--- src/rtl/tft_timing_gen_if.sv ---
// Pixel stream and panel bus bundle for tft_timing_gen.
// master: the timing generator (pulls pixels, drives the panel).
// slave : the surrounding logic (supplies pixels, observes the panel).
interface tft_timing_gen_if #(
  parameter int unsigned DATA_WIDTH = 24
);
  logic [DATA_WIDTH-1:0] pixel_data;
  logic                  pixel_valid;
  logic                  pixel_ready;
  logic [DATA_WIDTH-1:0] tft_data;
  logic                  tft_hsync_n;
  logic                  tft_vsync_n;
  logic                  tft_de;

  modport master (
    input  pixel_data,
    input  pixel_valid,
    output pixel_ready,
    output tft_data,
    output tft_hsync_n,
    output tft_vsync_n,
    output tft_de
  );

  modport slave (
    output pixel_data,
    output pixel_valid,
    input  pixel_ready,
    input  tft_data,
    input  tft_hsync_n,
    input  tft_vsync_n,
    input  tft_de
  );
endinterface

--- src/rtl/tft_timing_gen.sv ---
// Raster timing generator and pixel pump for the TFT panel.
// Steps the h/v position once per rising edge of the divided pclk, which is sampled in the
// clk domain, and loads hsync/vsync/de/data registers from the decode of the position.
module tft_timing_gen #(
  parameter int unsigned DATA_WIDTH = 24,
  parameter int unsigned H_ACTIVE   = 480,
  parameter int unsigned H_FP       = 2,
  parameter int unsigned H_SYNC     = 41,
  parameter int unsigned H_BP       = 2,
  parameter int unsigned V_ACTIVE   = 272,
  parameter int unsigned V_FP       = 2,
  parameter int unsigned V_SYNC     = 10,
  parameter int unsigned V_BP       = 2
) (
  input  logic                  i_clk,
  input  logic                  i_rst_n,
  input  logic                  i_enable,
  input  logic                  i_pclk,
  input  logic                  i_lock,
  tft_timing_gen_if.master      if_tft,
  output logic [15:0]           o_x,
  output logic [15:0]           o_y,
  output logic                  o_frame_start,
  output logic                  o_underflow
);

  localparam int unsigned H_TOTAL = H_ACTIVE + H_FP + H_SYNC + H_BP;
  localparam int unsigned V_TOTAL = V_ACTIVE + V_FP + V_SYNC + V_BP;

  localparam logic [15:0] H_LAST   = 16'(H_TOTAL - 1);
  localparam logic [15:0] V_LAST   = 16'(V_TOTAL - 1);
  localparam logic [15:0] H_ACT    = 16'(H_ACTIVE);
  localparam logic [15:0] V_ACT    = 16'(V_ACTIVE);
  localparam logic [15:0] H_SYNC_S = 16'(H_ACTIVE + H_FP);
  localparam logic [15:0] H_SYNC_E = 16'(H_ACTIVE + H_FP + H_SYNC);
  localparam logic [15:0] V_SYNC_S = 16'(V_ACTIVE + V_FP);
  localparam logic [15:0] V_SYNC_E = 16'(V_ACTIVE + V_FP + V_SYNC);

  if (H_TOTAL > 65535 || V_TOTAL > 65535) begin : g_size_check
    $error("tft_timing_gen: H_TOTAL/V_TOTAL do not fit the 16-bit counters");
  end

  logic                  r_pclk_d;
  logic [15:0]           r_h_cnt;
  logic [15:0]           r_v_cnt;
  logic [DATA_WIDTH-1:0] r_data;
  logic                  r_hsync_n;
  logic                  r_vsync_n;
  logic                  r_de;
  logic [15:0]           r_x;
  logic [15:0]           r_y;
  logic                  r_frame_start;

  logic w_pix_en;
  logic w_run;
  logic w_active;
  logic w_hsync;
  logic w_vsync;
  logic w_step;
  logic w_ready;

  // Position decode and the one-clk pixel step; reset gating keeps ready low while held in reset.
  always_comb begin
    w_pix_en = i_pclk & ~r_pclk_d & i_rst_n;
    w_run    = i_enable & i_lock;
    w_active = (r_h_cnt < H_ACT) && (r_v_cnt < V_ACT);
    w_hsync  = (r_h_cnt >= H_SYNC_S) && (r_h_cnt < H_SYNC_E);
    w_vsync  = (r_v_cnt >= V_SYNC_S) && (r_v_cnt < V_SYNC_E);
    w_step   = w_pix_en & w_run;
    w_ready  = w_step & w_active;
  end

  // pclk edge detector register.
  always_ff @(posedge i_clk or negedge i_rst_n) begin
    if (!i_rst_n) begin
      r_pclk_d <= 1'b0;
    end else begin
      r_pclk_d <= i_pclk;
    end
  end

  // Raster counters: h wraps at H_TOTAL-1 and carries into v; dropping run restarts the frame.
  always_ff @(posedge i_clk or negedge i_rst_n) begin
    if (!i_rst_n) begin
      r_h_cnt <= 16'd0;
      r_v_cnt <= 16'd0;
    end else if (!w_run) begin
      r_h_cnt <= 16'd0;
      r_v_cnt <= 16'd0;
    end else if (w_pix_en) begin
      if (r_h_cnt == H_LAST) begin
        r_h_cnt <= 16'd0;
        r_v_cnt <= (r_v_cnt == V_LAST) ? 16'd0 : r_v_cnt + 16'd1;
      end else begin
        r_h_cnt <= r_h_cnt + 16'd1;
      end
    end
  end

  // Panel outputs load from the current position on each step and hold between steps.
  always_ff @(posedge i_clk or negedge i_rst_n) begin
    if (!i_rst_n) begin
      r_data        <= '0;
      r_hsync_n     <= 1'b1;
      r_vsync_n     <= 1'b1;
      r_de          <= 1'b0;
      r_x           <= 16'd0;
      r_y           <= 16'd0;
      r_frame_start <= 1'b0;
    end else begin
      r_frame_start <= 1'b0;
      if (!w_run) begin
        r_data    <= '0;
        r_hsync_n <= 1'b1;
        r_vsync_n <= 1'b1;
        r_de      <= 1'b0;
        r_x       <= 16'd0;
        r_y       <= 16'd0;
      end else if (w_pix_en) begin
        r_hsync_n     <= ~w_hsync;
        r_vsync_n     <= ~w_vsync;
        r_frame_start <= (r_h_cnt == 16'd0) && (r_v_cnt == 16'd0);
        if (w_active) begin
          // An underflow still shows a (black) active pixel so the raster keeps its geometry.
          r_data <= if_tft.pixel_valid ? if_tft.pixel_data : '0;
          r_de   <= 1'b1;
          r_x    <= r_h_cnt;
          r_y    <= r_v_cnt;
        end else begin
          r_data <= '0;
          r_de   <= 1'b0;
          r_x    <= 16'd0;
          r_y    <= 16'd0;
        end
      end
    end
  end

  assign if_tft.pixel_ready = w_ready;
  assign if_tft.tft_data    = r_data;
  assign if_tft.tft_hsync_n = r_hsync_n;
  assign if_tft.tft_vsync_n = r_vsync_n;
  assign if_tft.tft_de      = r_de;
  assign o_x                = r_x;
  assign o_y                = r_y;
  assign o_frame_start      = r_frame_start;
  assign o_underflow        = w_ready & ~if_tft.pixel_valid;

endmodule

--- src/flat_wrapper.sv ---
// flat-port wrapper written by rule: the top's interface ports become plain ports
module tft_timing_gen_flat 
#(
  parameter int unsigned DATA_WIDTH = 24,
  parameter int unsigned H_ACTIVE   = 480,
  parameter int unsigned H_FP       = 2,
  parameter int unsigned H_SYNC     = 41,
  parameter int unsigned H_BP       = 2,
  parameter int unsigned V_ACTIVE   = 272,
  parameter int unsigned V_FP       = 2,
  parameter int unsigned V_SYNC     = 10,
  parameter int unsigned V_BP       = 2
)
  (i_clk, i_rst_n, i_enable, i_pclk, i_lock, o_x, o_y, o_frame_start, o_underflow, if_tft_pixel_data, if_tft_pixel_valid, if_tft_pixel_ready, if_tft_tft_data, if_tft_tft_hsync_n, if_tft_tft_vsync_n, if_tft_tft_de);
  tft_timing_gen_if #(.DATA_WIDTH(DATA_WIDTH)) if_tft_i ();
  input  logic i_clk;
  input  logic i_rst_n;
  input  logic i_enable;
  input  logic i_pclk;
  input  logic i_lock;
  output logic [15:0] o_x;
  output logic [15:0] o_y;
  output logic o_frame_start;
  output logic o_underflow;
  input wire logic [$bits(if_tft_i.pixel_data)-1:0] if_tft_pixel_data;
  input wire logic [$bits(if_tft_i.pixel_valid)-1:0] if_tft_pixel_valid;
  output wire logic [$bits(if_tft_i.pixel_ready)-1:0] if_tft_pixel_ready;
  output wire logic [$bits(if_tft_i.tft_data)-1:0] if_tft_tft_data;
  output wire logic [$bits(if_tft_i.tft_hsync_n)-1:0] if_tft_tft_hsync_n;
  output wire logic [$bits(if_tft_i.tft_vsync_n)-1:0] if_tft_tft_vsync_n;
  output wire logic [$bits(if_tft_i.tft_de)-1:0] if_tft_tft_de;
  assign if_tft_i.pixel_data = if_tft_pixel_data;
  assign if_tft_i.pixel_valid = if_tft_pixel_valid;
  assign if_tft_pixel_ready = if_tft_i.pixel_ready;
  assign if_tft_tft_data = if_tft_i.tft_data;
  assign if_tft_tft_hsync_n = if_tft_i.tft_hsync_n;
  assign if_tft_tft_vsync_n = if_tft_i.tft_vsync_n;
  assign if_tft_tft_de = if_tft_i.tft_de;
  tft_timing_gen #(.DATA_WIDTH(DATA_WIDTH), .H_ACTIVE(H_ACTIVE), .H_FP(H_FP), .H_SYNC(H_SYNC), .H_BP(H_BP), .V_ACTIVE(V_ACTIVE), .V_FP(V_FP), .V_SYNC(V_SYNC), .V_BP(V_BP)) u_core (.i_clk(i_clk), .i_rst_n(i_rst_n), .i_enable(i_enable), .i_pclk(i_pclk), .i_lock(i_lock), .if_tft(if_tft_i), .o_x(o_x), .o_y(o_y), .o_frame_start(o_frame_start), .o_underflow(o_underflow));
endmodule
--- config.mk ---
export PLATFORM = ihp-sg13g2
export DESIGN_NAME = tft_timing_gen_flat
export DESIGN_NICKNAME = d
export VERILOG_FILES = /design/src/rtl/tft_timing_gen_if.sv /design/src/rtl/tft_timing_gen.sv /design/src/flat_wrapper.sv
export SDC_FILE = /design/constraint.sdc
export NUM_CORES = 1
export LEC_CHECK = 0
export BUFFER_PORTS_ARGS = -buffer_cell sg13g2_buf_2
export CORE_AREA = 18 18 133 136
export DETAILED_ROUTE_END_ITERATION = 10
export DIE_AREA = 0 0 151 154
export GPL_ROUTABILITY_DRIVEN = 1
export PLACE_DENSITY = 0.82
export SLEW_MARGIN = 0
export SYNTH_ARGS = -nofsm -noshare
export SYNTH_HDL_FRONTEND = slang
export SYNTH_SLANG_ARGS = --single-unit
export TNS_END_PERCENT = 20
--- constraint.sdc ---
create_clock -name i_clk -period 2.4 [get_ports i_clk]
set_input_delay 0.12 -clock i_clk [delete_from_list [all_inputs] [get_ports i_clk]]
set_output_delay 0.12 -clock i_clk [all_outputs]
set_load 0.005 [all_outputs]
--- ihp-sg13g2_excerpts/config.mk ---
# Some lines of ihp-sg13g2/config.mk
# The design's config.mk overrides what is set with ?=.
export DONT_USE_CELLS += \
sg13g2_lgcp_1 \
sg13g2_sighold \
sg13g2_slgcp_1 \
sg13g2_dfrbp_2
export MIN_ROUTING_LAYER    ?= Metal2
export MAX_ROUTING_LAYER    ?= Metal5
--- ihp-sg13g2_excerpts/tech.lef ---
# Some lines of ihp-sg13g2/lef/sg13g2_tech.lef
LAYER Metal2
  TYPE ROUTING ;
  DIRECTION VERTICAL ;
  PITCH 0.48 ;
  WIDTH 0.20 ;
END Metal2
LAYER Metal3
  TYPE ROUTING ;
  DIRECTION HORIZONTAL ;
  PITCH 0.42 ;
  WIDTH 0.20 ;
END Metal3
LAYER Metal4
  TYPE ROUTING ;
  DIRECTION VERTICAL ;
  PITCH 0.48 ;
  WIDTH 0.20 ;
END Metal4
LAYER Metal5
  TYPE ROUTING ;
  DIRECTION HORIZONTAL ;
  PITCH 0.42 ;
  WIDTH 0.20 ;
END Metal5
# Some lines of ihp-sg13g2/lef/sg13g2_stdcell.lef
SITE CoreSite
  CLASS CORE ;
  SIZE 0.48 BY 3.78 ;
END CoreSite
--- ihp-sg13g2_excerpts/setRC.tcl ---
# Some lines of ihp-sg13g2/setRC.tcl
# kohm/um and pF/um, for estimates until the routed wires are extracted.
set_layer_rc -layer Metal2 -resistance 2.53519E-03 -capacitance 1.69121E-04
set_layer_rc -layer Metal3 -resistance 1.54329E-03 -capacitance 1.82832E-04
set_layer_rc -layer Metal4 -resistance 6.31424E-04 -capacitance 1.66454E-04
set_layer_rc -layer Metal5 -resistance 6.84051E-04 -capacitance 8.57431E-05
set_wire_rc -signal -resistance 2.07259E-03 -capacitance 1.73072E-04
set_wire_rc -clock -resistance 2.48603E-03 -capacitance 1.44812E-04
--- ihp-sg13g2_excerpts/cells.lib ---
/* Parts of the Liberty data used for synthesis and timing (excerpt, values as in the source).
   Cells: for some kinds of gate, the type with the most total area after synthesis (run 1). It also
   covers part of the worst setup path after synthesis (run 1). Some of that path's arcs have their
   delay table, with only the index points near the path's slews and loads. Where several tables fit
   an arc's edges, the slowest sets its delay; tables that set no delay on this path are left out.
   Further tables are examples, with their first few index points only. Everything else is left out.
   */
/* ihp-sg13g2/lib/sg13g2_stdcell_typ_1p20V_25C.lib */
library (sg13g2_stdcell_typ_1p20V_25C) {
  delay_model : table_lookup;
  capacitive_load_unit (1,pf);
  leakage_power_unit : "1pW";
  time_unit : "1ns";
  voltage_unit : "1V";
  input_threshold_pct_fall : 50;
  input_threshold_pct_rise : 50;
  nom_temperature : 25;
  nom_voltage : 1.2;
  output_threshold_pct_fall : 50;
  output_threshold_pct_rise : 50;
  slew_lower_threshold_pct_fall : 20;
  slew_lower_threshold_pct_rise : 20;
  slew_upper_threshold_pct_fall : 80;
  slew_upper_threshold_pct_rise : 80;
  operating_conditions (sg13g2_stdcell_typ_1p20V_25C) {
    process : 1;
    temperature : 25;
    voltage : 1.2;
  }
  power_lut_template (POWER_7x7ds1) {
    variable_1 : input_transition_time;
    variable_2 : total_output_net_capacitance;
  }
  lu_table_template (TIMING_DELAY_7x7ds1) {
    variable_1 : input_net_transition;
    variable_2 : total_output_net_capacitance;
  }
  power_lut_template (passive_POWER_7x1ds1) {
    variable_1 : input_transition_time;
  }
  cell (sg13g2_a21o_1) {
    area : 12.7008;
    cell_leakage_power : 158.296;
    pin (X) {
      direction : "output";
      function : "((A1*A2)+B1)";
      timing () {
        related_pin : "A2";
        timing_sense : positive_unate;
        timing_type : combinational;
        when : "!B1";
        cell_rise (TIMING_DELAY_7x7ds1) {
          index_1 ("0.0186, 0.0966");
          index_2 ("0.001, 0.0234, 0.039");
          values ( \
            "0.0846909, 0.155278, 0.199183", \
            "0.117911, 0.188922, 0.232824" \
          );
        }
      }
      internal_power () {
        related_pin : "B1";
        rise_power (POWER_7x7ds1) {
          index_1 ("0.0186, 0.0966, 0.174");
          index_2 ("0.001, 0.0234");
          values ( \
            "0.0061412, 0.0065501", \
            "0.00579136, 0.00613839", \
            "0.00579832, 0.00602943" \
          );
        }
      }
    }
    pin (A1) {
      direction : "input";
      capacitance : 0.00271758;
    }
    pin (A2) {
      direction : "input";
      capacitance : 0.00280734;
    }
    pin (B1) {
      direction : "input";
      capacitance : 0.00263163;
    }
  }
  cell (sg13g2_and2_1) {
    area : 9.072;
    cell_leakage_power : 137.61;
    pin (X) {
      direction : "output";
      function : "(A*B)";
    }
    pin (A) {
      direction : "input";
      capacitance : 0.00254256;
    }
    pin (B) {
      direction : "input";
      capacitance : 0.00253612;
    }
  }
  cell (sg13g2_and4_1) {
    area : 14.5152;
    pin (X) {
      direction : "output";
      function : "(A*B*C*D)";
      timing () {
        related_pin : "C";
        timing_sense : positive_unate;
        timing_type : combinational;
        cell_rise (TIMING_DELAY_7x7ds1) {
          index_1 ("0.0186, 0.0966, 0.174");
          index_2 ("0.001, 0.0234");
          values ( \
            "0.135677, 0.218892", \
            "0.163985, 0.247489", \
            "0.185561, 0.270213" \
          );
        }
      }
    }
    pin (A) {
      direction : "input";
      capacitance : 0.00236977;
    }
    pin (B) {
      direction : "input";
      capacitance : 0.00249579;
    }
    pin (C) {
      direction : "input";
      capacitance : 0.00249119;
    }
    pin (D) {
      direction : "input";
      capacitance : 0.00249915;
    }
  }
  cell (sg13g2_dfrbpq_1) {
    area : 48.9888;
    cell_leakage_power : 510.516;
    pin (Q) {
      direction : "output";
      function : "IQ";
      timing () {
        related_pin : "CLK";
        timing_sense : non_unate;
        timing_type : rising_edge;
        cell_fall (TIMING_DELAY_7x7ds1) {
          index_1 ("0.0186, 0.0966, 0.174");
          index_2 ("0.001, 0.0234");
          values ( \
            "0.154285, 0.209118", \
            "0.191894, 0.246853", \
            "0.217177, 0.272107" \
          );
        }
      }
    }
    pin (CLK) {
      direction : "input";
      capacitance : 0.00276968;
      internal_power () {
        rise_power (passive_POWER_7x1ds1) {
          index_1 ("0.0186, 0.0966, 0.174");
          values ( \
            "0.0110468, 0.0106605, 0.0106869" \
          );
        }
      }
    }
    pin (D) {
      direction : "input";
      capacitance : 0.00141962;
    }
    pin (RESET_B) {
      direction : "input";
      capacitance : 0.00508666;
    }
    ff (IQ,IQN) {
      clear : "RESET_B'";
      clocked_on : "CLK";
      next_state : "D";
    }
  }
  cell (sg13g2_nand2_1) {
    area : 7.2576;
    cell_leakage_power : 81.2456;
    pin (Y) {
      direction : "output";
      function : "!(A*B)";
    }
    pin (A) {
      direction : "input";
      capacitance : 0.00288593;
    }
    pin (B) {
      direction : "input";
      capacitance : 0.00297812;
    }
  }
  cell (sg13g2_nand4_1) {
    area : 10.8864;
    pin (Y) {
      direction : "output";
      function : "!(A*B*C*D)";
      timing () {
        related_pin : "A";
        timing_sense : negative_unate;
        timing_type : combinational;
        cell_fall (TIMING_DELAY_7x7ds1) {
          index_1 ("0.0186, 0.0966, 0.174");
          index_2 ("0.001, 0.0234, 0.039");
          values ( \
            "0.0571422, 0.23621, 0.358715", \
            "0.0832838, 0.269501, 0.392465", \
            "0.101703, 0.302745, 0.426483" \
          );
        }
      }
    }
    pin (A) {
      direction : "input";
      capacitance : 0.00287103;
    }
    pin (B) {
      direction : "input";
      capacitance : 0.00301034;
    }
    pin (C) {
      direction : "input";
      capacitance : 0.00302907;
    }
    pin (D) {
      direction : "input";
      capacitance : 0.00299934;
    }
  }
  cell (sg13g2_nor4_2) {
    area : 21.7728;
    pin (Y) {
      direction : "output";
      function : "!(A+B+C+D)";
      timing () {
        related_pin : "A";
        timing_sense : negative_unate;
        timing_type : combinational;
        cell_rise (TIMING_DELAY_7x7ds1) {
          index_1 ("0.0186, 0.0966, 0.174");
          index_2 ("0.001, 0.0468");
          values ( \
            "0.111204, 0.386114", \
            "0.13666, 0.41212", \
            "0.153314, 0.431654" \
          );
        }
      }
    }
    pin (A) {
      direction : "input";
      capacitance : 0.00575888;
    }
    pin (B) {
      direction : "input";
      capacitance : 0.00571716;
    }
    pin (C) {
      direction : "input";
      capacitance : 0.00567206;
    }
    pin (D) {
      direction : "input";
      capacitance : 0.00553397;
    }
  }
}
-- After elaboration in Yosys (flattened, before gate mapping)
Cells that the tools add are included.
- $lt $le $gt $ge: 6
- bitwise logic cells: 10
- reduce and logical (&&, ||, !) cells: 7
- $add $sub $neg: 2
- eq/ne operators: 4
- mux-type cells: 26
- operators by type and width (cell ; count):
    $mux W16 ; 13
    $mux W24 ; 4
    $lt A16 B9 Y1 const B ; 3
    $add A16 B1 Y16 const B ; 2
    $ge A16 B9 Y1 const B ; 2
    $logic_not A16 Y1 ; 2
    $eq A16 B10 Y1 const B ; 1
    $eq A16 B9 Y1 const B ; 1
    $lt A16 B10 Y1 const B ; 1
    $mux W1 ; 9
    $and A1 B1 Y1 ; 6
    $logic_and A1 B1 Y1 ; 4
    $not A1 Y1 ; 4
    $ne A2 B1 Y1 const B ; 1
    $ne A2 B2 Y1 const B ; 1
    $reduce_and A2 Y1 ; 1
- output and inout bits: 62
- bits in registers: 93
- input bits: 30
- logic and storage cells: 65

-- Longest topological paths before layout
Gate-level depths: netlist (run 1).
- depth in word-level cells: 6
- depth in mapped cells: 8
- mapped depth without buffers: 5

-- Least setup slack after synthesis (run 1)
Ideal clock, no wire load.
- path kind: reg-to-reg
- start: register u_core.r_v_cnt[13]
- end: register u_core.r_data[10] (netlist: u_core.if_tft.tft_data[10])
- data arrival time: 1.157 ns
- path slack: 1.126 ns
- data required time: 2.284 ns
- stages on the path, launching flop included: 7
- setup time: 0.116 ns
- period minus slack after synthesis: 1.274 ns
- path buffers: 1
- path through: dfrbpq_1 -> nor4_2 -> and4_1 -> nand4_1 -> nor3_2 -> buf_8 -> a21o_1
- cells in the longest elaborated chain, start to end: 5
- ends and longest elaborated chain (element ; line ; RTL):
    start: declaration ; tft_timing_gen.sv:45 ; logic [15:0] r_v_cnt;
    start signal: assignment ; tft_timing_gen.sv:93 ; r_v_cnt <= (r_v_cnt == V_LAST) ? 16'd0 : r_v_cnt + 16'd1;
    $lt A16 B9 Y1 ; tft_timing_gen.sv:66 ; w_active = (r_h_cnt < H_ACT) && (r_v_cnt < V_ACT);
    $logic_and A1 B1 Y1 ; tft_timing_gen.sv:66 ;
    $mux W24 ; tft_timing_gen.sv:123 ; if (w_active) begin
    $mux W24 ; tft_timing_gen.sv:119 ; end else if (w_pix_en) begin
    $mux W24 ; tft_timing_gen.sv:112 ; if (!w_run) begin
    end signal: assignment ; tft_timing_gen.sv:125 ; r_data <= if_tft.pixel_valid ? if_tft.pixel_data : '0;
    end: declaration ; tft_timing_gen.sv:46 ; logic [DATA_WIDTH-1:0] r_data;
Every way passes these cells. The select of a mux whose other input is x is not followed.
A chain may end at the register's enable or synchronous reset.

-- Final worst setup path (run 1)
- start: register u_core.r_h_cnt[11]
- end: output o_underflow
- cells in the longest elaborated chain, start to end: 4
- ends and longest elaborated chain (element ; line ; RTL):
    start: declaration ; tft_timing_gen.sv:44 ; logic [15:0] r_h_cnt;
    start signal: assignment ; tft_timing_gen.sv:95 ; r_h_cnt <= r_h_cnt + 16'd1;
    $lt A16 B9 Y1 ; tft_timing_gen.sv:66 ;
    $logic_and A1 B1 Y1 ; tft_timing_gen.sv:66 ;
    $and A1 B1 Y1 ; tft_timing_gen.sv:70 ; w_ready = w_step & w_active;
    $and A1 B1 Y1 ; tft_timing_gen.sv:147 ; assign o_underflow = w_ready & ~if_tft.pixel_valid;
    end: declaration ; flat_wrapper.sv:24 ; output logic o_underflow;
Every way passes these cells.

-- Use of the excerpt's cells after synthesis (run 1)
- cells by type (library cell ; count ; total area (um^2)):
    dfrbpq_1 ; 79 ; 3870.1
    a21o_1 ; 34 ; 431.8
    and2_1 ; 29 ; 263.1
    nand2_1 ; 34 ; 246.8
    nand4_1 ; 15 ; 163.3
    nor4_2 ; 4 ; 87.1
    and4_1 ; 2 ; 29.0
    other types (23) ; 211 ; 1994.0
    total ; 408 ; 7085.2

-- Worst setup path after synthesis (run 1), arc by arc
Ideal clock, no wire load.
- path kind: reg-to-reg
- launch clock arrival: 0.0000 ns
- arc by arc (library cell ; pins ; edge in and out ; slew at the input (ns) ; fanout ; load (pF) ; cell delay (ns) ; arrival at the output (ns)):
    dfrbpq_1 ; CLK to Q ; rise to fall ; 0.0000 ; 5 ; 0.0174 ; 0.1856 ; 0.1856
    nor4_2 ; A to Y ; fall to rise ; 0.0616 ; 2 ; 0.0056 ; 0.1531 ; 0.3387
    and4_1 ; C to X ; rise to rise ; 0.1125 ; 3 ; 0.0087 ; 0.1973 ; 0.5360
    nand4_1 ; A to Y ; rise to fall ; 0.0614 ; 3 ; 0.0110 ; 0.1533 ; 0.6893
    nor3_2 ; B to Y ; fall to rise ; 0.1588 ; 6 ; 0.0288 ; 0.2337 ; 0.9231
    buf_8 ; A to X ; rise to rise ; 0.2206 ; 10 ; 0.0285 ; 0.1404 ; 1.0634
    a21o_1 ; A2 to X ; rise to rise ; 0.0369 ; 1 ; 0.0014 ; 0.0938 ; 1.1572
- data arrival time: 1.1572 ns
- data required time: 2.2835 ns
- path slack: 1.1263 ns

==> metrics, run 1 <==
total track usage=0.0890; buffer and inverter count on the worst path=2; worst min path class=input pin to asynchronous set/reset pin; crit path max-delay cell type=nand4_1; Ports=92; crit path max fanout=7; Synth Area per Inst=17.4 um2; dpl cell area=7830 um2; GPL Wtd Cong=0.483; CTS Buffer Depth=2; max-fanout violation count=1; Post-Layout Inst Area=8690 um2; Post-DRT Antenna Nets=0; critical path cell sequence=nor4_2 > nor2b_2 > nand4_1 > buf_1 > nor3_1 > buf_2; dpl cells=501; Setup TNS Final=0 ns; die width=151 um; failing checks=max-fanout violations; Pins Over Slew Limit=0; Distinct cells, synth=30; DRT Pass-1 Iters=4; drt drc=0; status=finished with violations; post-DR wirelength/cell=28.0 um; clock tree root buffer cell=buf_4; vias in the first global route=3428; Clk network pwr share=0.302; first-pass GRT wire length=23500 um; YS warnings=1; Starting Density=0.545; mux share of post-synthesis cell area=0; core area=13000 um2; Yosys reg bits=79; Die Area=23300 um2; Switching Fraction=0.148; P_int=2.36 mW; Initial DRC Count=253; Final HPWL DP=10700 um; Lkg Pwr=333 nW; CP Data Arrival Time=1.82 ns; Nets=578; crit-path leading delay family=simple AND/OR/NAND/NOR gates; CTS buffer count=17; Post-Syn Area=7090 um2; Mapped Cells=408; worst skew pair latency=0.33 ns; CP Launch Type=flip-flop; Tcrit/Tclk final=0.809; Fmax achieved=515 MHz; Clk pin slew, worst setup/hold paths=0.03 ns; XOR/XNOR Fraction of Synth Area=0.0348; compound-gate portion of the synthesized area=0.115; WS Path Type=flip-flop to primary output; CTS tree=built; unrepaired setup endpoints after global routing=false; ys flop type=dfrbpq_1; Vias=3368; Final Hold Viols=0; max_slew headroom=0.846; Max-Cap Viols=0; Flop pwr share=0.651; power per cell area=319 nW/um2; Layout Skew=0.00211 ns; Die Ht=154 um; post-CTS repair timing setup buffer count=0; # Taps=0; Finished Layout Cells=547; Data required, critical path=2.28 ns; Comb pwr share=0.047; Rows=30; Layout Area Growth over Synthesis=22.6%; port bufs=77; final WL=15300 um; H-tree depth=4; fin crit period=1.94 ns; final hold slack=0.0338 ns; vias per cell=6.16; largest net degree at the start of global routing=17; worst slew pin tran=0.385 ns; clock sinks=79; main combinational cell family by area after synthesis=simple AND/OR/NAND/NOR gates; share of layout cells above drive strength 1=0.185; NetSw=410 uW; area share of and/or/nand/nor cells after synthesis=0.245; Seq/Total Area, Yosys=0.546; gr ovfl total=0; CP max stage delay=0.37 ns; initial antenna violation count=0; CP Capture Type=primary output; setup violators final=0; # diodes=0; worst vdd ir=4.09 mV; Worst R2R Setup Slack=0.52 ns
==> power groups by stage <==
stage	clock network, mW	registers (mW)	logic (mW)
6_report	0.838	1.80	0.130
5_1_grt	0.902	1.80	0.141
4_1_cts	0.846	1.80	0.125
3_5_place_dp	0	1.82	0.0971
3_3_place_gp	0	1.82	0.0952
2_1_floorplan	0	1.82	0.0427
==> kinds of logic (layout without fill, tap and decap cells) <==
kind of cell	count (synthesis)	in the layout
xor+xnor	17	17
other cells	1	14
buf+inv	52	178
simple gates	183	183
compound gates	76	76
flops	79	79
==> stage by stage <==
| stage | util | power [mW] | worst slack [ns] |
|---|---|---|---|
| 4_1_cts | 0.668 | 2.77 | 0.475 |
| 3_5_place_dp | 0.602 | 1.92 | 0.589 |
| 5_1_grt | 0.668 | 2.85 | 0.283 |
| 3_3_place_gp | 0.602 | 1.92 | 0.655 |
| 2_1_floorplan | - | 1.86 | 1.13 |
| 6_report | 0.668 | 2.77 | 0.459 |
==> cell usage after synthesis, drive strengths merged, types with 5 or more instances <==
cell type	instances	area (um2)
a21o	34	432
a21oi	16	145
and2	29	263
and3	5	63.5
buf	35	319
dfrbpq	79	3870
inv	17	92.5
nand2	34	247
nand3	11	99.8
nand4	15	163
nor2	27	196
nor3	24	225
nor4	11	163
o21ai	25	227
or3	11	140
xnor2	14	203
==> placed cells by master, fill, tap and decap left out, drive strengths merged, types with 4 or more instances in the layout <==
cell type / netlist / final
buf: 35 / 132
dfrbpq: 79 / 79
nand2: 34 / 34
a21o: 34 / 34
and2: 29 / 29
dlygate4sd3: 0 / 28
nor2: 27 / 27
o21ai: 25 / 25
nor3: 24 / 24
inv: 17 / 18
a21oi: 16 / 16
nand4: 15 / 15
xnor2: 14 / 14
tielo: 1 / 14
nand3: 11 / 11
or3: 11 / 11
nor4: 11 / 11
and3: 5 / 5
or2: 4 / 4
nor2b: 4 / 4
==> area by class of cell <==
type	count	area [um2]
inverter	17	92.5
tie	14	102
clock buffer	17	392
sequential	79	3870
fill	579	4320
timing repair buffer	143	1430
clock inverter	1	5.44
multi-input combinational	276	2800
==> repair_timing <==
action / in CTS / in global routing
endpoints found under the hold margin: 27 / 0
setup endpoints to repair: 0 / 0
hold buffers: 28 / 0
gates resized for setup: 0 / 0
==> flip-flops by register name, summed over array words and instances (netlist names) <==
signal	flops
u_core.r_v_cnt	16
u_core.if_tft.tft_vsync_n	1
u_core.o_y	9
u_core.r_h_cnt	16
u_core.o_frame_start	1
u_core.if_tft.tft_data	24
u_core.if_tft.tft_hsync_n	1
u_core.o_x	9
u_core.r_pclk_d	1
u_core.if_tft.tft_de	1
==> layer usage <==
metal | global-route usage | part of all wire | routed length [um] | vias up
Metal1 | - | - | - | 1723
Metal2 | 0.235 | 0.55 | 8350 | 1562
Metal3 | 0.131 | 0.42 | 6430 | 80
Metal4 | 0.000577 | 0.033 | 503 | 3
Metal5 | 0 | 0.0020 | 31 | -
==> final timing paths <==
check	cells after the start	end	from
worst min register to register	2	u_core.o_y[7]$_DFFE_PN0P_	u_core.o_y[7]$_DFFE_PN0P_
max in group asynchronous	5	u_core.if_tft.tft_data[13]$_DFFE_PN0P_	i_rst_n
worst max-delay path	6	o_underflow	u_core.r_h_cnt[11]$_DFFE_PN0P_
min in group i_clk	4	u_core.if_tft.tft_data[5]$_DFFE_PN0P_	if_tft_pixel_valid
worst max register to register	7	u_core.if_tft.tft_data[23]$_DFFE_PN0P_	u_core.r_h_cnt[11]$_DFFE_PN0P_
worst min-delay path	1	u_core.r_h_cnt[15]$_DFFE_PN0P_	i_rst_n
Power figures use the tool's default switching activity.
==> run 2, diff against run 1 <==
Settings changed: ABC_AREA set to 1, CORE_AREA 18 18 133 136 to 18 18 132 135, DIE_AREA 0 0 151 154 to 0 0 150 153, PLACE_DENSITY 0.82 to 0.8.
Clock period 2.4 ns to 1.9 ns, I/O delays scaled along.
==> metrics, run 2 <==
post-DR wirelength/cell=25.6 um (-8.4%); drt drc=0 (unchanged); Setup TNS Final=0 ns (unchanged); area leader, netlist=dfrbpq_1; vias in the first global route=3511 (+2.4%); Max-Cap Viols=0 (unchanged); crit path max fanout=4 (-3); worst slew pin tran=0.309 ns (-0.0761 ns); unrepaired setup endpoints after global routing=false; Metal4 WL post-DR=529 um (+5.2%); Starting Density=0.519 (-0.0258); commonest cells in the netlist=nand2_1 (97), dfrbpq_1 (79), o21ai_1 (50); Lkg Pwr=340 nW (+2.0%); first-pass GRT wire length=22700 um (-3.5%); die width=150 um (-0.66%); Final HPWL DP=10400 um (-3.1%); GPL Wtd Cong=0.534 (+11%); highest-count cells in the layout ignoring fill and taps=nand2_1 (97), dfrbpq_1 (79), buf_2 (77); Initial DRC Count=255 (+0.79%); ranking of synthesized cells by area=dfrbpq_1 (58%), nand2_1 (11%), o21ai_1 (6.8%), inv_1 (3.3%), nor2_1 (2.9%); CTS buffer count=17 (unchanged); CP Data Arrival Time=1.53 ns (-0.29 ns); gr ovfl total=0 (unchanged); final WL=14500 um (-5.6%); max reg flops=24 (unchanged); Seq/Total Area, Yosys=0.578 (+0.0320); final hold slack=0.128 ns (+0.0943 ns); Worst R2R Setup Slack=0.33 ns (-0.19 ns); Layout Skew=0.00794 ns (+0.00583 ns); worst skew pair latency=0.34 ns (about the same); Nets=595 (+2.9%); Pins Over Slew Limit=0 (unchanged); CTS Buffer Depth=2 (unchanged); WS Path Type=flip-flop to primary output; core area=12900 um2 (-0.84%); Die Ht=153 um (-0.65%); Distinct cells, synth=26 (-13%); initial antenna violation count=0 (unchanged); YS warnings=1 (unchanged); Post-DRT Antenna Nets=0 (unchanged); dpl cell area=7500 um2 (-4.3%); fin crit period=1.62 ns; Layout Area Growth over Synthesis=24.8%; Fmax achieved=616 MHz; Worst Hold Depth=3; post-CTS sizing=0 (unchanged); CTS tree=built; Vias=3344 (-0.71%); Post-Layout Inst Area=8360 um2 (-3.8%); routed wl Metal3=6770 um (+5.3%); CP Launch Type=flip-flop; status=finished with violations; Yosys reg bits=79 (unchanged); Data required, critical path=1.80 ns (-0.48 ns); top-area cell type share of the netlist area=0.578 (+0.0320); top-count cell post-synth=nand2_1; worst min path class=input pin to flip-flop; Rows=30 (unchanged); vias per cell=5.93 (-3.7%); total track usage=0.0871 (-0.00188); Synth Area per Inst=15.8 um2 (-9.1%); wire length on Metal2=7160 um (-14%); power per cell area=423 nW/um2 (+33%); # fillers=622 (+7.4%); DRT Pass-1 Iters=4 (unchanged); Final Hold Viols=0 (unchanged); Post-CTS Hold Fix Bufs=28 (unchanged); setup violators final=0 (unchanged); ys flop type=dfrbpq_1; failing checks=max-fanout violations; port bufs=77 (unchanged); H-tree depth=4 (unchanged); FF-to-FF path depth=10 (+3); Ports=92 (unchanged); Clk pin slew, worst setup/hold paths=0.03 ns (about the same); clock tree root buffer cell=buf_4; Die Area=23000 um2 (-1.3%); post-CTS repair timing setup buffer count=0 (unchanged); CP Capture Type=primary output; clock sinks=79 (unchanged); Mapped Cells=424 (+3.9%); max-fanout violation count=1 (unchanged); largest net degree at the start of global routing=17 (unchanged); Tcrit/Tclk final=0.854; max_slew headroom=0.877 (+0.0303); # diodes=0 (unchanged); share of layout cells above drive strength 1=0.197 (+0.0122); # Taps=0 (unchanged); worst vdd ir=4.42 mV (+8.0%); Post-Syn Area=6690 um2 (-5.5%); most common cell after layout, fill and taps aside=nand2_1
## run 2: cell count changes in the layout (fill, tap and decap cells not counted), moves of 10 or more
cell and change:
a21o_1 -33, inv_1 +24, nand2_1 +63, nand4_1 -10
xnor2_1 -12, and2_1 -24, o21ai_1 +25, or3_1 -11
## run 2: per-layer routing
metal,vias to the layer above,part of all wire,GRT usage
Metal5,-,0,0
Metal3,102,0.47,0.143
Metal2,1538,0.50,0.208
Metal4,0,0.037,0.00448
Metal1,1704,-,-
## run 2: worst max-delay path, cell delays in order (launching register included)
cell      delay (ns)
dfrbpq_1        0.20
nor2_1          0.08
nand2_1         0.09
nor2b_1         0.09
and2_1          0.12
nand3_1         0.12
nor3_2          0.12
and2_1          0.15
nor2b_1         0.13
buf_2           0.10
## run 2: layout make-up
type / count / area [um2] / share of cell area
Sequential cell: 79 / 3870 / 0.463
Multi-Input combinational cell: 269 / 2330 / 0.279
Timing Repair Buffer: 139 / 1400 / 0.168
Clock buffer: 17 / 392 / 0.0469
Inverter: 45 / 252 / 0.0302
Tie cell: 14 / 102 / 0.0122
Clock inverter: 1 / 5.44 / 0.000651
## run 2: cells by family (layout without fill, tap and decap cells)
group / after synthesis / after routing / synth area share
DFF: 79 / 79 / 0.578
buffers and inverters: 75 / 202 / 0.0724
and+or+nand+nor: 192 / 192 / 0.237
AOI/OAI and AO/OA: 75 / 75 / 0.107
xor gates and xnor gates: 2 / 2 / 0.00434
other: 1 / 14 / 0.00108
## run 2: final timing paths
kind	startpoint	end
max	u_core.r_h_cnt[13]$_DFFE_PN0P_	o_underflow
min	i_rst_n	u_core.if_tft.tft_hsync_n$_DFFE_PN1P_
max reg2reg	u_core.r_h_cnt[13]$_DFFE_PN0P_	u_core.if_tft.tft_data[11]$_DFFE_PN0P_
min reg2reg	u_core.r_h_cnt[7]$_DFFE_PN0P_	u_core.r_h_cnt[7]$_DFFE_PN0P_
max in group asynchronous	i_rst_n	u_core.o_x[6]$_DFFE_PN0P_
min in group asynchronous	i_rst_n	u_core.o_y[6]$_DFFE_PN0P_
## run 2: where the power goes
part	total [mW]	switching [mW]	internal [mW]
registers	2.29	0.0117	2.28
logic	0.192	0.108	0.0837
clock network	1.05	0.412	0.635
total	3.53	0.532	3.00
## run 2: per-stage QoR
stage                     utilization  power [mW]  setup slack (ns)  instances
after floorplan                     -        2.38             0.710        437
after global routing            0.648        3.64             0.126        564
final                           0.648        3.53             0.277        564
after detailed placement        0.581        2.46             0.357        518
after CTS                       0.648        3.54             0.309        564
after global placement          0.581        2.46             0.448        518
==> run 3, diff against run 2 <==
Settings changed: CORE_AREA 18 18 132 135 to 18 18 122 146, DIE_AREA 0 0 150 153 to 0 0 140 164.
==> metrics, run 3 (synthesis gave the netlist of run 2 again) <==
WS Path Type=flip-flop to primary output; max_slew headroom=0.873 (-0.00362); Lkg Pwr=343 nW (+1.0%); core area=12900 um2 (+0.25%); # fillers=611 (-1.8%); # diodes=0 (unchanged); Setup TNS Final=0 ns (unchanged); Final WS setup=0.267 ns (-0.00980 ns); grt peak-use layer=Metal2; Layout Skew=0.00603 ns (-0.00191 ns); status=finished with violations; Vias=3419 (+2.2%); vias in the first global route=3416 (-2.7%); port bufs=77 (unchanged); Die Area=23000 um2 (about the same); crit path max-delay cell type=dfrbpq_1; routing usage on Metal4=0.00124 (-0.00324); Clk pin slew, worst setup/hold paths=0.03 ns (about the same); Pins Over Slew Limit=0 (unchanged); Tcrit/Tclk final=0.860 (+0.00516); worst skew pair latency=0.33 ns (about the same); failing checks=max-fanout violations; post-CTS sizing=0 (unchanged); Starting Density=0.518 (-0.00131); Post-DRT Antenna Nets=0 (unchanged); Rows=33 (+10%); unrepaired setup endpoints after global routing=false; CP max stage delay=0.20 ns (about the same); Die Ht=164 um (+7.2%); max reg flops=24 (unchanged); H-tree depth=4 (unchanged); initial antenna violation count=0 (unchanged); Initial DRC Count=233 (-8.6%); CTS buffer count=17 (unchanged); Ports=92 (unchanged); fin crit period=1.63 ns (+0.00980 ns); Final Hold Viols=0 (unchanged); critical path cell sequence=nor2_1 > nand2_1 > nor2b_1 > and2_1 > nand3_1 > nor3_2 > and2_1 > nor2b_1 > buf_2; clock tree root buffer cell=buf_4; Max-Cap Viols=0 (unchanged); worst vdd ir=5.23 mV (+18%); CTS tree=built; post-DR wirelength/cell=25.2 um (-1.9%); die width=140 um (-6.7%); DRT Pass-1 Iters=4 (unchanged); crit path max fanout=4 (unchanged); Data required, critical path=1.80 ns (about the same); worst slew pin tran=0.318 ns (+0.00908 ns); worst min path class=input pin to flip-flop; Worst R2R Setup Slack=0.42 ns (+0.09 ns); GPL Wtd Cong=0.519 (-2.8%); Final HPWL DP=10200 um (-1.6%); buffer and inverter count on the worst path=1 (unchanged); max-fanout violation count=1 (unchanged); CTS Buffer Depth=2 (unchanged); final WL=14200 um (-1.7%); CP Launch Type=flip-flop; share of layout cells above drive strength 1=0.202 (+0.00496); # Taps=0 (unchanged); Fmax achieved=612 MHz (-0.60%); crit-path leading delay family=simple AND/OR/NAND/NOR gates; fin util=0.647 (-0.000653); power per cell area=422 nW/um2 (-0.12%); highest-count cells in the layout ignoring fill and taps=nand2_1 (97), buf_2 (80), dfrbpq_1 (79); post-place setup slack=0.437 ns (+0.0808 ns); CP Capture Type=primary output; gr ovfl total=0 (unchanged); total track usage=0.0872 (+0.000116); Metal3 usage=0.125 (-0.0174); Nets=596 (+0.17%); grt Metal2 use=0.238 (+0.0299); setup violators final=0 (unchanged); CP Data Arrival Time=1.54 ns (about the same); first-pass GRT wire length=22300 um (-1.5%); Layout Area Growth over Synthesis=25.0%; drt drc=0 (unchanged); most common cell after layout, fill and taps aside=nand2_1; clock sinks=79 (unchanged); vias per cell=6.05 (+2.1%); largest net degree at the start of global routing=17 (unchanged)
[run 3: cell types whose count changed in the layout (fill, tap and decap cells not counted)]
cell   change
buf_2      +3
buf_1      -2
[run 3: layer usage]
layer | vias up | routed length (um)
Metal5 | - | 0
Metal2 | 1586 | 7390
Metal4 | 0 | 677
Metal3 | 131 | 6150
Metal1 | 1702 | -
[run 3: report_power, final]
group	total [mW]	switching, mW	internal [mW]
sequential	2.29	0.0110	2.28
clock	1.05	0.414	0.635
combinational	0.192	0.107	0.0847
[run 3: path summary, 6_finish.rpt]
kind | startpoint | depth (start not counted) | endpoint
max | u_core.r_h_cnt[13]$_DFFE_PN0P_ | 9 | o_underflow
min | i_rst_n | 4 | u_core.r_h_cnt[0]$_DFFE_PN0P_
max reg2reg | u_core.r_h_cnt[13]$_DFFE_PN0P_ | 10 | u_core.if_tft.tft_data[9]$_DFFE_PN0P_
min reg2reg | u_core.r_h_cnt[7]$_DFFE_PN0P_ | 2 | u_core.r_h_cnt[7]$_DFFE_PN0P_
max in group asynchronous | i_rst_n | 5 | u_core.r_v_cnt[14]$_DFFE_PN0P_
min in group asynchronous | i_rst_n | 2 | u_core.r_v_cnt[2]$_DFFE_PN0P_
[run 3: cell type report]
class                   instances  area [um2]  area share
clock buffers                  17         392      0.0468
clock inverters                 1        5.44    0.000650
inverters                      45         252      0.0301
multi-input cells             269        2330       0.279
flip-flops and latches         79        3870       0.462
tie cells                      14         102      0.0121
repair buffers                140        1420       0.169
[run 3: stage by stage]
step / cell area [um2] / hold slack [ns] / power [mW] / cells
after detailed placement: 7510 / 0.212 / 2.46 / 519
after floorplan: 6790 / 0.127 / 2.38 / 437
after global routing: 8370 / 0.114 / 3.63 / 565
final: 8370 / 0.116 / 3.53 / 565
after CTS: 8370 / 0.0893 / 3.54 / 565
after global placement: 7510 / 0.208 / 2.46 / 519
[run 3: repair_timing]
action,in CTS,in global routing
setup buffers,0,0
hold endpoints to repair,25,0
hold buffers,28,0
[run 3: worst register-to-register path, stage by stage (launching register included)]
cell and delay [ns]:
dfrbpq_1 0.20, nor2_1 0.07, nand2_1 0.09, nor2b_1 0.10, and2_1 0.13, nand3_1 0.12, nor3_2 0.12, nand2_2 0.15
buf_2 0.14, buf_2 0.12, o21ai_1 0.12
